`src/rtl/bist_pkg.sv`:
```
// Shared definitions for the BIST engine: FSM state encoding, default
// LFSR/MISR feedback masks for common widths, and a ceil(log2) helper
// that can be used in port widths.
package bist_pkg;

    typedef enum logic [1:0] {
        IDLE    = 2'd0,
        RUN     = 2'd1,
        COMPARE = 2'd2,
        DONE    = 2'd3
    } state_e;

    // Galois right-shift LFSR masks (maximal length)
    localparam logic [2:0] LFSR_TAPS_3 = 3'b110;
    localparam logic [3:0] LFSR_TAPS_4 = 4'b1100;

    // Galois left-shift MISR masks
    localparam logic [3:0] MISR_TAPS_4 = 4'b0011;
    localparam logic [7:0] MISR_TAPS_8 = 8'h1D;

    // Smallest r with 2**r >= v (0 for v <= 1)
    function automatic int clog2(input int v);
        int r;
        r = 0;
        for (int i = 0; i < 31; i++) begin
            if ((1 << i) < v) r = i + 1;
        end
        return r;
    endfunction

endpackage

```
`src/rtl/misr_n.sv`:
```
// Multiple-input signature register.
//   clock  : rising-edge clock
//   reset  : synchronous active-high, clears the signature
//   clear  : synchronous clear (run start), higher priority than en
//   en     : compact din into the signature this edge
//   din    : M-bit response, zero-extended into the S-bit register
//   sig    : current signature
module misr_n
    import bist_pkg::*;
#(
    parameter int             S         = 4,
    parameter int             M         = 2,
    parameter logic [S-1:0]   MISR_TAPS = MISR_TAPS_4
) (
    input  logic         clock,
    input  logic         reset,
    input  logic         clear,
    input  logic         en,
    input  logic [M-1:0] din,
    output logic [S-1:0] sig
);

    logic [S-1:0] sig_q, sig_d;
    logic [S-1:0] din_ext;

    always_comb begin
        din_ext         = '0;
        din_ext[M-1:0]  = din;
    end

    always_comb begin
        sig_d = sig_q;
        if (clear) begin
            sig_d = '0;
        end else if (en) begin
            // shift left, fold the outgoing MSB back through the taps
            sig_d = {sig_q[S-2:0], 1'b0} ^ (sig_q[S-1] ? MISR_TAPS : '0) ^ din_ext;
        end
    end

    always_ff @(posedge clock) begin
        if (reset) sig_q <= '0;
        else       sig_q <= sig_d;
    end

    assign sig = sig_q;

endmodule

```
`src/rtl/bist_engine.sv`:
```
// Built-in self-test engine sitting between functional inputs and a
// combinational DUT. In test mode an LFSR drives the DUT, the response is
// compacted into a MISR and compared once per run against GOLDEN.
//   clock, reset    : single clock, synchronous active-high reset
//   testmode        : 1 = BIST, 0 = functional (also aborts any run)
//   start           : level run request, sampled in IDLE
//   func_in         : functional DUT inputs
//   dut_in          : DUT inputs (LFSR in test mode, else func_in)
//   dut_out         : DUT response
//   signature       : current MISR contents
//   busy/done       : run in progress / result available
//   fault_detected  : signature != GOLDEN, valid while done
//   pattern_count   : patterns applied this run
module bist_engine
    import bist_pkg::*;
#(
    parameter int           N            = 3,
    parameter int           M            = 2,
    parameter int           S            = 4,
    parameter int           NUM_PATTERNS = 7,
    parameter logic [N-1:0] LFSR_TAPS    = LFSR_TAPS_3,
    parameter logic [N-1:0] LFSR_SEED    = 3'b001,
    parameter logic [S-1:0] MISR_TAPS    = MISR_TAPS_4,
    parameter logic [S-1:0] GOLDEN       = 4'b0000
) (
    input  logic                                  clock,
    input  logic                                  reset,
    input  logic                                  testmode,
    input  logic                                  start,
    input  logic [N-1:0]                          func_in,
    output logic [N-1:0]                          dut_in,
    input  logic [M-1:0]                          dut_out,
    output logic [S-1:0]                          signature,
    output logic                                  busy,
    output logic                                  done,
    output logic                                  fault_detected,
    output logic [clog2(NUM_PATTERNS+1)-1:0]      pattern_count
);

    localparam int           CW       = clog2(NUM_PATTERNS + 1);
    localparam logic [CW-1:0] LAST    = CW'(NUM_PATTERNS);
    // an all-zero seed would lock the LFSR up
    localparam logic [N-1:0] SEED_EFF = (LFSR_SEED == '0) ? N'(1) : LFSR_SEED;

    state_e        state_q, state_d;
    logic [N-1:0]  lfsr_q, lfsr_d, lfsr_step;
    logic [CW-1:0] count_q, count_d, count_inc;
    logic          fault_q, fault_d;
    logic          misr_clr, misr_en;

    assign lfsr_step = lfsr_q[0] ? ((lfsr_q >> 1) ^ LFSR_TAPS) : (lfsr_q >> 1);
    assign count_inc = count_q + 1'b1;

    always_comb begin
        state_d  = state_q;
        lfsr_d   = lfsr_q;
        count_d  = count_q;
        fault_d  = fault_q;
        misr_clr = 1'b0;
        misr_en  = 1'b0;

        unique case (state_q)
            IDLE: begin
                if (start) begin
                    state_d  = RUN;
                    lfsr_d   = SEED_EFF;
                    count_d  = '0;
                    fault_d  = 1'b0;
                    misr_clr = 1'b1;
                end
            end
            RUN: begin
                // response to the current pattern is captured as the LFSR advances
                misr_en = 1'b1;
                lfsr_d  = lfsr_step;
                count_d = count_inc;
                if (count_inc == LAST) state_d = COMPARE;
            end
            COMPARE: begin
                fault_d = (signature != GOLDEN);
                state_d = DONE;
            end
            DONE: begin
                // start must drop before another run can be requested
                if (!start) state_d = IDLE;
            end
            default: state_d = IDLE;
        endcase

        // leaving test mode aborts everything; a fault is never reported
        // outside test mode
        if (!testmode) begin
            state_d  = IDLE;
            lfsr_d   = lfsr_q;
            count_d  = count_q;
            fault_d  = 1'b0;
            misr_clr = 1'b0;
            misr_en  = 1'b0;
        end
    end

    always_ff @(posedge clock) begin
        if (reset) begin
            state_q <= IDLE;
            lfsr_q  <= SEED_EFF;
            count_q <= '0;
            fault_q <= 1'b0;
        end else begin
            state_q <= state_d;
            lfsr_q  <= lfsr_d;
            count_q <= count_d;
            fault_q <= fault_d;
        end
    end

    misr_n #(
        .S         (S),
        .M         (M),
        .MISR_TAPS (MISR_TAPS)
    ) u_misr (
        .clock (clock),
        .reset (reset),
        .clear (misr_clr),
        .en    (misr_en),
        .din   (dut_out),
        .sig   (signature)
    );

    assign dut_in         = testmode ? lfsr_q : func_in;
    assign busy           = (state_q == RUN) || (state_q == COMPARE);
    assign done           = (state_q == DONE);
    assign fault_detected = fault_q;
    assign pattern_count  = count_q;

endmodule

```
`config.mk`:
```
export PLATFORM = asap7
export DESIGN_NAME = bist_engine
export DESIGN_NICKNAME = d
export VERILOG_FILES = /design/src/rtl/bist_pkg.sv /design/src/rtl/misr_n.sv /design/src/rtl/bist_engine.sv
export SDC_FILE = /design/constraint.sdc
export NUM_CORES = 1
export LEC_CHECK = 0
export BUFFER_PORTS_ARGS = -buffer_cell BUFx4_ASAP7_75t_R
export CORE_ASPECT_RATIO = 0.7
export CORE_UTILIZATION = 45
export CORNER = BC
export DETAILED_ROUTE_END_ITERATION = 8
export PLACE_DENSITY = 0.7
export SLEW_MARGIN = 20
export SYNTH_ARGS = -nofsm -noshare
export SYNTH_HDL_FRONTEND = slang
export SYNTH_SLANG_ARGS = --single-unit
```
`constraint.sdc`:
```
# times in ps, capacitances in fF
create_clock -name clock -period 230 [get_ports clock]
set_clock_uncertainty 20 [all_clocks]
set_input_delay 11.5 -clock clock [delete_from_list [all_inputs] [get_ports clock]]
set_output_delay 11.5 -clock clock [all_outputs]
set_load 1 [all_outputs]
```
# Word level (Yosys, flattened, before mapping)
# Cells that the tools add are included.
[totals]
regBits = 13
wordCells = 45
[classes]
add_sub_neg = 1
eq_ne = 7
n_mux = 18
bitwise_logic = 4
n_reduce_logical = 10
[op_table]
columns = ["cell", "n"]
rows = [
  ["$mux W3", 4],
  ["$pmux W3 S2", 2],
  ["$mux W2", 4],
  ["$pmux W2 S4", 1],
  ["$mux W1", 6],
  ["$ne A2 B2 Y1 const B", 3],
  ["$reduce_and A3 Y1", 2],
  ["$eq A2 B2 Y1 const B", 2],
  ["$reduce_bool A2 Y1", 2],
  ["$reduce_bool A4 Y1", 1],
  ["$reduce_or A2 Y1", 2],
  ["$xor A4 B2 Y4", 1],
  ["$xor A4 B4 Y4", 1],
  ["$add A3 B1 Y3 const B", 1],
  ["$eq A3 B3 Y1 const B", 1],
  ["$eq A2 B1 Y1 const B", 1],
  ["$logic_not A2 Y1", 1],
  ["$not A1 Y2", 1],
  ["$pmux W1 S2", 1],
  ["$reduce_and A2 Y1", 1],
  ["$logic_or A1 B1 Y1", 1],
  ["$not A1 Y1", 1],
]

# Longest topological paths before layout
# Gate-level depths: netlist of run 1.
[logic_depth]
word_depth = 4
ltp_mapped = 6

# Cells and area by module
# From an unflattened synthesis of run 1, not the netlist that was laid out.
[hier_totals]
hier_cells = 87
hier_area_um2 = 10.673
[modules_own_cells]
columns = ["module", "instances", "cells_per_inst", "area_per_inst_um2"]
rows = [
  ["bist_engine", 1, 63, 7.494],
  ["misr_n", 1, 24, 3.178],
]

# Least setup slack after synthesis of run 1
# No wires, ideal clock.
[synth_timing]
path_type = "register to register"
start = "register state_q[1]"
end = "register lfsr_q[2]"
setup_ps = 15.0
arrival_time_ps = 138.0
required_ps = 195.0
path_slack_ps = 56.9
path_stages_with_launch = 5
path_buffers = 1
synth_period_minus_slack_ps = 173.1
path_cell_list = "DFFHQNx1 OA211x2 BUFx3 OAI22x1 AND2x2"
[synth_via]
elab_chain_cells = 3
elab_cells_between_ends = 6
classes_between = "2 x eq/ne; 1 x mux; 3 x reduce/logical"
[synth_rtl]
columns = ["item", "line", "source"]
rows = [
  ["start, declared", "bist_engine.sv:45", "state_e state_q, state_d;"],
  ["start signal, assigned", "bist_engine.sv:109", "state_q <= state_d;"],
  ["$eq A2 B1 Y1 or $logic_not A2 Y1 (tied branches)", "bist_engine.sv:62", "unique case (state_q)"],
  ["$reduce_bool A2 Y1 (no source line) or $ne A2 B2 Y1 (tied branches)", "--", ""],
  ["$reduce_and A3 Y1 (no source line)", "--", ""],
  ["end signal, assigned", "bist_engine.sv:110", "lfsr_q <= lfsr_d;"],
  ["end, declared", "bist_engine.sv:46", "logic [N-1:0] lfsr_q, lfsr_d, lfsr_step;"],
]
# Several ways; a longest one is shown, not always the timed one.
# A chain may end at the register's enable or synchronous reset.

# Worst setup path after layout of run 1
[layout_timing]
start = "register state_q[1]"
end = "register count_q[1] (netlist: pattern_count[1])"
[layout_via]
elab_chain_cells = 3
elab_cells_between_ends = 6
classes_between = "2 x eq/ne; 1 x mux; 3 x reduce/logical"
[layout_rtl]
columns = ["item", "line", "source"]
rows = [
  ["$eq A2 B1 Y1 or $logic_not A2 Y1 (tied branches)", "bist_engine.sv:62", ""],
  ["$reduce_bool A2 Y1 (no source line) or $ne A2 B2 Y1 (tied branches)", "--", ""],
  ["$reduce_and A3 Y1 (no source line)", "--", ""],
  ["end signal, assigned", "bist_engine.sv:111", "count_q <= count_d;"],
  ["end, declared", "bist_engine.sv:47", "logic [CW-1:0] count_q, count_d, count_inc;"],
]
# Several ways; a longest one is shown, not always the timed one.

==> results.md, run 1 <==
* DRC violation count after routing at 0
* Most frequent cells in the layout: BUFx4_ASAP7_75t_R (21), DFFHQNx1_ASAP7_75t_R (13), INVx1_ASAP7_75t_R (12), BUFx2_ASAP7_75t_R (12), NAND2x1_ASAP7_75t_R (6)
* Footprint of the multi-input gates at between 5 and 6 um^2
* Delay contributed by the slowest stage of the critical path at just over 60 ps
* CP endpoint kind: register
* Clock insertion delay at the later pin of the skew report at around 31 ps
* Post-placement setup slack at roughly 48 ps
* Maximum number of pins on one net before global-route repair at 11
* Setup violations, final at 0
* Residual overflow from global routing at 0
* Pwr dens at about 13000 nW/um^2
* Final non-filler cell area at between 10 and 15 um^2
* Max-Cap Viols at 0
* Last weighted congestion value of the routability-driven placer at roughly 0.47
* Maximum root-to-sink buffer count at 2
* Clock Tree Root: BUFx2_ASAP7_75t_R
* Post-synthesis cell type count at 27
* Number of global-route vias before repair at 840
* Die Width at ~7.9 um
* Post-route setup TNS at 0 ps
* Routed vias at approximately 850
* Die Area at slightly below 50 um^2
* Post-Place Cell Area at 13.3 um^2
* Average wire per standard cell at roughly 1.4 um
* Timing-limited maximum frequency at 5240 MHz
* Number of nets in the synthesized netlist at 94
* Cell type with the highest aggregate area in the netlist: DFFHQNx1_ASAP7_75t_R
* Post-synthesis cell count at 85
* Final routed wirelength across all metal layers at 202 um
* Count of buffers inserted at the top-level ports at 21
* Sort of element at the start of the critical path: register
* Final number of max-transition violations at 0
* Syn avg cell area at approximately 0.13 um^2
* Maximum vdd ir drop at between 5000 and 6000 uV
* Hold Path Class: in -> reg
* Remaining max-slew budget at the tightest pin at between 70% and 80%
* M4 routed WL at between 20 and 30 um
* Synth-to-layout area growth at 29.7%
* Syn. warnings at 1
* Clk slew on worst S/H paths at approximately 18 ps
* Number of cells in the design after placement at around 130
* Count of final hold-check violations at 0
* Seq cells post-synth at 13
* HPWL after DPL at around 150 um
* Post-synthesis instance area at roughly 11 um^2
* Fillers at 113
* Row count at 14
* Leading cell type in the layout, fill and taps excluded: BUFx4_ASAP7_75t_R
* Number of nets with antenna violations after detailed routing at 0
* Starting Density at 49.4%
* Data arrival time of the worst path at between 150 and 200 ps
* Period minus WS final at 191 ps
* Number of buffers created by CTS at 3
* Share of the clock period used by the worst path at 83.0%
* Ranking of synthesized cells by area: DFFHQNx1_ASAP7_75t_R (35%), OAI21x1_ASAP7_75t_R (5.4%), INVx1_ASAP7_75t_R (4.8%)
* Cell type of the slowest stage on the worst timing path: DFFHQNx1_ASAP7_75t_R
* Number of post-CTS setup repair buffers at 0
* Register Area at 3.79 um^2
* Die extent in y at 6.12 um
* Final worst hold slack at 8.06 ps
* Worst path most repeated cell: OR3x1_ASAP7_75t_R
* Routed wl M3 at about 87 um
* Leakage power figure at about 9.3 nW
* RSZ-0062 raised after global routing: false
* Post-route worst setup slack at between 30 and 40 ps
* H-tree depth at 1
* Number of DRC markers in iteration 0 at 29
* Leading register cell type out of synthesis: DFFHQNx1_ASAP7_75t_R
* Clock sink count at 13
* Fraction of layout instances using a drive strength above 1 at 48.7%
* Part of the Yosys area used for sequential elements at 34.8%
* M2 wire length at roughly 77 um
* Cells traversed along the worst timing path: INVx5, OR3x1, OR3x1, AOI21x1, BUFx2
* Total track usage at about 5.6%
* Post-layout instance count excluding filler cells at ~140
* I/O pin count at 22
* CP required at ~230 ps
* DR pass1 iterations at 2
* Core ar. at roughly 22 um^2
* Critical Path Fanout Max at 7
* Nets at 123
* Share of synthesized registers carrying an async set or reset at 0%
* Per-cell via count in the routed design at 6.06
* First-pass GRT wire length at ~330 um
* Clock tree from TritonCTS: built
* Run status: finished, final reports clean
* Transition time of the tightest slew-check pin at about 67 ps
* Count of antenna diodes in the layout at 0
* Highest metal used: M5
* Fraction of synthesized cell area taken by the top area cell type at 34.8%
* Critical path type: reg -> reg
==> layout make-up <==
| cell class | instances | area share, % |
|---|---|---|
| clock buffer | 4 | 2.06 |
| inverter | 14 | 5.47 |
| multi-input combinational | 53 | 40.6 |
| sequential | 13 | 26.8 |
| tap | 28 | 5.78 |
| timing repair buffer | 29 | 19.3 |
==> cells in the mapped netlist, drive strengths merged, types with 4 or more instances <==
library cell,number
OA211,4
DFFHQN,13
OAI21,5
AO21,4
NAND2,6
BUF,5
OR3,5
INV,14
==> critical path, delay by kind of cell, from the launching register on <==
family	cells	cell delay, ps
simple gates	2	66
flops	1	62
buf+inv	2	26
compound gates	1	8
==> stage by stage <==
stage	util [%]	power [W]
after CTS	64.1	0.000178
final	64.1	0.000178
after global routing	64.1	0.000182
after detailed placement	60.1	0.000127
after floorplan	-	0.000118
after global placement	60.1	0.000127
==> cells by family after synthesis <==
kind of cell | Yosys count | share of synthesized area [%]
DFF | 13 | 34.8
buffers and inverters | 19 | 12.6
xor gates and xnor gates | 5 | 7.36
AOI/OAI and AO/OA | 20 | 21.3
and+or+nand+nor | 28 | 24.0
==> final timing paths <==
| kind | from | end | slack, ps | cells past startpoint |
|---|---|---|---|---|
| worst max-delay path | state_q[1] | pattern_count[1] | 39 | 5 |
| worst min-delay path | dut_out[0] | u_misr.sig[0] | 8 | 4 |
| worst max register to register | state_q[1] | pattern_count[1] | 39 | 5 |
| worst min register to register | u_misr.sig[1] | u_misr.sig[1] | 27 | 2 |
==> what timing repair did <==
| item | in CTS | in global routing |
|---|---|---|
| endpoints found under the hold margin | 9 | 0 |
| hold buffers | 8 | 0 |
| gates resized for setup | 0 | 0 |
==> state kept, by name, summed over array words and instances, names as in the netlist <==
register        cells
state_q             2
pattern_count       3
lfsr_q              3
u_misr.sig          4
fault_detected      1
==> report_power, final <==
group	internal (W)	switching, W
Combinational	0.0000209	0.0000147
Sequential	0.0000877	0.00000285
Clock	0.0000231	0.0000284
==> metal layers <==
metal  vias up  track usage [%]
M7           -                0
M6           0                0
M5           0             2.01
M4          14             3.74
M3          57             9.84
M2         443             12.1
M1         340                -
Note: power is estimated with default switching activity, not from simulation.
==> run 2: changes to the inputs <==
PLACE_DENSITY = 0.73   (was 0.7)
clock period = 170 ps   (was 230 ps; I/O delays follow)
==> run 2 against run 1 <==
Compared with the run above: flip-flop and latch count unchanged; critical path type unchanged; combinational power up 43%; non-clock buffer count up 3; cell count rose by 2.1%.
==> results.md, run 2 (synthesis results as in run 1) <==
* RSZ-0062 raised after global routing: false
* Nets at between 100 and 150
* Synth-to-layout area growth at 32.8%
* Flop-to-flop setup slack at around 4.3 ps
* Run status: finished, final reports clean
* Period minus WS final at ~170 ps
* HPWL after DPL at 151 um
* Last weighted congestion value of the routability-driven placer at approximately 0.47
* Number of buffers created by CTS at 3
* Remaining max-slew budget at the tightest pin at about 87%
* Cells on worst reg2reg path at 5
* Count of buffers inserted at the top-level ports at 21
* Fillers at 121
* Starting Density at between 40 and 50%
* Hold Path Class: in -> reg
* Flip-flop count of the largest register after layout at 4
* Pwr dens at ~17000 nW/um^2
* Average wire per standard cell at roughly 1.4 um
* Share of the clock period used by the worst path at 97.5%
* Residual overflow from global routing at 0
* Fraction of layout instances using a drive strength above 1 at 51.7%
* Clock Tree Root: BUFx2_ASAP7_75t_R
* Routed vias at about 850
* Post-Route Utilization at approximately two thirds
* Die Width at roughly 7.9 um
* Most frequent cells in the layout: BUFx4_ASAP7_75t_R (21), INVx1_ASAP7_75t_R (12), DFFHQNx1_ASAP7_75t_R (12)
* Clock tree from TritonCTS: built
* First-pass GRT wire length at about 340 um
* FF-to-FF Start: state_q[1]
* Core ar. at around 22 um^2
* Per-cell via count in the routed design at about 6
* Maximum vdd ir drop at 5950 uV
* Source of the worst hold timing path: start
* Sort of element at the start of the critical path: register
* Post-route setup TNS at 0 ps
* Critical Path Fanout Max at 7
* Clock sink count at 13
* Data arrival time of the worst path at 168 ps
* Leading cell type in the layout, fill and taps excluded: BUFx4_ASAP7_75t_R
* Setup violations, final at 0
* Die Area at 48.2 um^2
* R2r endpoint: pattern_count[1]
* Final number of max-transition violations at 0
* Number of nets with antenna violations after detailed routing at 0
* Min-Delay Endpoint: state_q[0]
* Clk slew on worst S/H paths at ~17 ps
* I/O pin count at 22
* Leakage power figure at between 9 and 10 nW
* H-tree depth at 1
* Clock insertion delay at the later pin of the skew report at around 30 ps
* Max-Cap Viols at 0
* Transition time of the tightest slew-check pin at 41.0 ps
* Number of global-route vias before repair at approximately 810
* Die extent in y at 6.12 um
* Row count at 14
* Final routed wirelength across all metal layers at 199 um
* DRC violation count after routing at 0
* Total track usage at roughly 5.7%
* DR pass1 iterations at 2
* Maximum number of pins on one net before global-route repair at 9
* Number of DRC markers in iteration 0 at 36
* Maximum root-to-sink buffer count at 2
* Timing-limited maximum frequency at between 6000 and 7000 MHz
* CP endpoint kind: register
* Cells on Worst Hold Path at 4
* Count of antenna diodes in the layout at 0
* Count of final hold-check violations at 0
* Final worst hold slack at roughly 4.5 ps
* CP required at 172 ps
* Critical path type: reg -> reg
-- run 2: cell types whose count changed in the layout (fill, tap and decap cells not counted), sizes merged --
cell	change
BUF	+3
-- run 2: routing by layer --
metal	up-vias	track usage [%]	routed length [um]
M7	-	0	0
M6	0	0	0
M5	0	1.73	9
M4	16	3.65	31
M3	59	9.56	81
M2	427	13.3	76
M1	346	-	-
-- run 2: report_power, final --
| group | internal (W) | switching (W) |
|---|---|---|
| logic | 0.0000298 | 0.0000211 |
| registers | 0.000119 | 0.00000273 |
| clock network | 0.0000313 | 0.0000378 |
| total | 0.000180 | 0.0000617 |
-- run 2: timing repair --
item	in CTS	in global routing
hold endpoints to repair	10	0
hold buffers	7	0
setup buffers	0	1
endpoints found under the setup margin	0	4
resized for setup	0	2
-- run 2: worst max-delay path by stage --
stage	start	endpoint	slack (ps)
after floorplan	state_q[1]	lfsr_q[2]	3
after global placement	state_q[1]	u_misr.sig[1]	2
after detailed placement	state_q[1]	u_misr.sig[1]	0.5
after CTS	lfsr_q[0]	dut_in[0]	0.8
after global routing	state_q[1]	pattern_count[1]	1
final	state_q[1]	pattern_count[1]	4
-- run 2: metrics by stage --
step / cell area, um^2 / power [W] / worst slack [ps] / instances
3_3_place_gp: 13.5 / 0.000172 / 1.95 / 132
2_1_floorplan: 10.9 / 0.000160 / 3.01 / 85
3_5_place_dp: 13.5 / 0.000173 / 0.459 / 132
5_1_grt: 14.5 / 0.000249 / 0.956 / 144
6_report: 14.5 / 0.000241 / 4.26 / 144
4_1_cts: 14.3 / 0.000242 / 0.835 / 143
-- run 2: area by class of cell --
class | instances | area, um^2 | share of cell area (%)
inverters | 14 | 0.773 | 5.34
repair buffers | 32 | 3.03 | 21.0
clock buffers | 4 | 0.292 | 2.02
well taps | 28 | 0.816 | 5.65
flip-flops and latches | 13 | 3.81 | 26.3
multi-input cells | 53 | 5.74 | 39.7
-- run 2: critical path, stage by stage (launching register included) --
cell,delay [ps]
DFFHQNx2_ASAP7_75t_R,57
INVx5_ASAP7_75t_R,7
BUFx4f_ASAP7_75t_R,15
OR4x2_ASAP7_75t_R,31
AO21x1_ASAP7_75t_R,18
AOI21x1_ASAP7_75t_R,9
==> run 3: changes to the inputs <==
PLACE_DENSITY = 0.7   (was 0.73)
SETUP_SLACK_MARGIN = 15.0   (was not set)
SLEW_MARGIN = not set   (was 20)
clock period = 160 ps   (was 170 ps; I/O delays follow)
==> run 3 against run 2 <==
Compared with the run above: the flow now finishes with violations (negative setup slack); highest routed layer unchanged; critical path type is now reg -> out; total power rose by 25%; via count increased by 11%; combinational power up 24%; non-clock buffer count rose by 13; first-iteration DRC count fell by 58%; setup slack got worse by 4.9 ps; critical path depth fell by 3; die area stayed put; worst hold slack lost 2.8 ps; core utilization up 7.9 points; register-to-register slack got worse by 4 ps; wire length is 15% higher.
==> results.md, run 3 (synthesis results as in run 1) <==
* Run status: finished with violations
* Number of DRC markers in iteration 0 at 15
* Count of final hold-check violations at 0
* Internal Pwr Total at between 0.0002 and 0.00025 W
* Combinational share of power at a little over a fifth
* Switching power summed over all nets at ~0.000072 W
* Share of power burned in the clock network at 36.5%
* Count of antenna diodes in the layout at 0
* Residual overflow from global routing at 0
* Fraction of layout instances using a drive strength above 1 at around three fifths
* Footprint of the multi-input gates at about 6 um^2
* Sort of element at the start of the critical path: register
* Die Area at 48.2 um^2
* Clock sink count at 13
* Starting Density at between 40% and 50%
* Row count at 14
* Post-route worst setup slack at -0.674 ps
* Core ar. at approximately 22 um^2
* Flip-flop count of the largest register after layout at 4
* Pwr Total at between 0.0003 and 0.0004 W
* CP required at 132 ps
* Total track usage at 6.32%
* First-pass GRT wire length at approximately 380 um
* Routed vias at 943
* DRC violation count after routing at 0
* Hold Path Class: in -> reg
* Critical Path Fanout Max at 6
* RSZ-0062 raised after global routing: true
* Critical path type: reg -> out
* HPWL after DPL at roughly 170 um
* Average wire per standard cell at 1.46 um
* Nets at 139
* Number of buffers created by CTS at 3
* Number of global-route vias before repair at 902
* Clock Tree Root: BUFx2_ASAP7_75t_R
* Fillers at around 130
* Setup violations, final at 2
* Maximum root-to-sink buffer count at 2
* Share of the clock period used by the worst path at 100%
* DR pass1 iterations at 2
* Final routed wirelength across all metal layers at between 200 and 250 um
* Most frequent cells in the layout: BUFx4_ASAP7_75t_R (16), BUFx3_ASAP7_75t_R (14), DFFHQNx1_ASAP7_75t_R (11)
* Pwr dens at around 19000 nW/um^2
* Number of nets with antenna violations after detailed routing at 0
* Timing-limited maximum frequency at about 6200 MHz
* Clock tree from TritonCTS: built
* Per-cell via count in the routed design at about 6
* Switching power share of the total at 23.7%
* Clock insertion delay at the later pin of the skew report at between 30 and 40 ps
* Failing checks: negative setup slack
* Transition time of the tightest slew-check pin at about 34 ps
* Count of buffers inserted at the top-level ports at 21
* Leading cell type in the layout, fill and taps excluded: BUFx4_ASAP7_75t_R
* Last weighted congestion value of the routability-driven placer at ~0.47
* Remaining max-slew budget at the tightest pin at about nine tenths
* H-tree depth at 1
* Register Area at between 3 and 4 um^2
* Die Width at between 7 and 8 um
* Final number of max-transition violations at 0
* I/O pin count at 22
* Max-Cap Viols at 0
* Post-route setup TNS at -0.845 ps
* Maximum number of pins on one net before global-route repair at 9
* Clk slew on worst S/H paths at approximately 19 ps
* Relative contribution of sequential cells to total power at roughly 43%
* Die extent in y at slightly above 6 um
* Period minus WS final at 161 ps
* Maximum vdd ir drop at 9580 uV
* Synth-to-layout area growth at 48.9%
* Data arrival time of the worst path at approximately 130 ps
* Leakage power figure at 12.1 nW
* CP endpoint kind: primary output
==> run 3: changes by cell type in the layout (fill, tap and decap cells not counted), moves of 3 or more <==
cell                delta
BUFx3_ASAP7_75t_R     +11
INVx2_ASAP7_75t_R      +3
BUFx4_ASAP7_75t_R      -5
BUFx6f_ASAP7_75t_R     +3
INVx1_ASAP7_75t_R      -3
BUFx4f_ASAP7_75t_R     +4
==> run 3: timing repair <==
item	in CTS	in global routing
setup buffers	5	4
endpoints found under the hold margin	10	1
gates resized for setup	10	7
hold buffers	7	1
setup endpoints to repair	17	20
pin swaps	12	8
==> run 3: power by group through the flow <==
stage	Sequential, W	Combinational [W]	Clock (W)
after CTS	0.000129	0.0000590	0.000110
final	0.000129	0.0000634	0.000110
after global placement	0.000134	0.0000518	0
after global routing	0.000129	0.0000657	0.000114
after detailed placement	0.000134	0.0000521	0
after floorplan	0.000133	0.0000375	0
==> run 3: metal layers <==
layer	track usage, %	up-vias	routed length, um
M3	11.5	64	98
M5	2.11	0	10
M1	-	372	-
M4	3.29	14	24
M7	0	-	0
M6	0	0	0
M2	14.2	493	95
==> run 3: area by class of cell <==
class | instances | share of cell area (%)
multi-input combinational | 53 | 36.5
timing repair buffer | 45 | 27.1
sequential | 13 | 23.6
inverter | 14 | 5.04
tap | 28 | 5.04
clock buffer | 4 | 2.79
==> run 3: worst paths after layout <==
| check | start | to | slack (ps) | cells past startpoint |
|---|---|---|---|---|
| max | state_q[1] | busy | -0.7 | 2 |
| min | start | fault_detected | 2 | 5 |
| max reg2reg | state_q[0] | pattern_count[1] | -0.2 | 4 |
| min reg2reg | u_misr.sig[1] | u_misr.sig[1] | 29 | 2 |
==> run 3: worst max-delay path: stages (launching register included) <==
cell                  delay (ps)
DFFHQNx2_ASAP7_75t_R          57
XOR2x2_ASAP7_75t_R            31
BUFx6f_ASAP7_75t_R            12
==> run 3: through the flow <==
| step | worst slack, ps | cells | hold slack, ps | utilization [%] | cell area, um^2 |
|---|---|---|---|---|---|
| after floorplan | -2.94 | 85 | -1.34 | - | 11.0 |
| after global placement | -6.87 | 136 | 4.04 | 63.3 | 14.0 |
| after detailed placement | -9.02 | 136 | 4.06 | 63.3 | 14.0 |
| after CTS | -1.80 | 152 | 2.98 | 70.8 | 15.6 |
| after global routing | -3.92 | 157 | 1.49 | 73.5 | 16.2 |
| final | -0.674 | 157 | 1.73 | 73.5 | 16.2 |
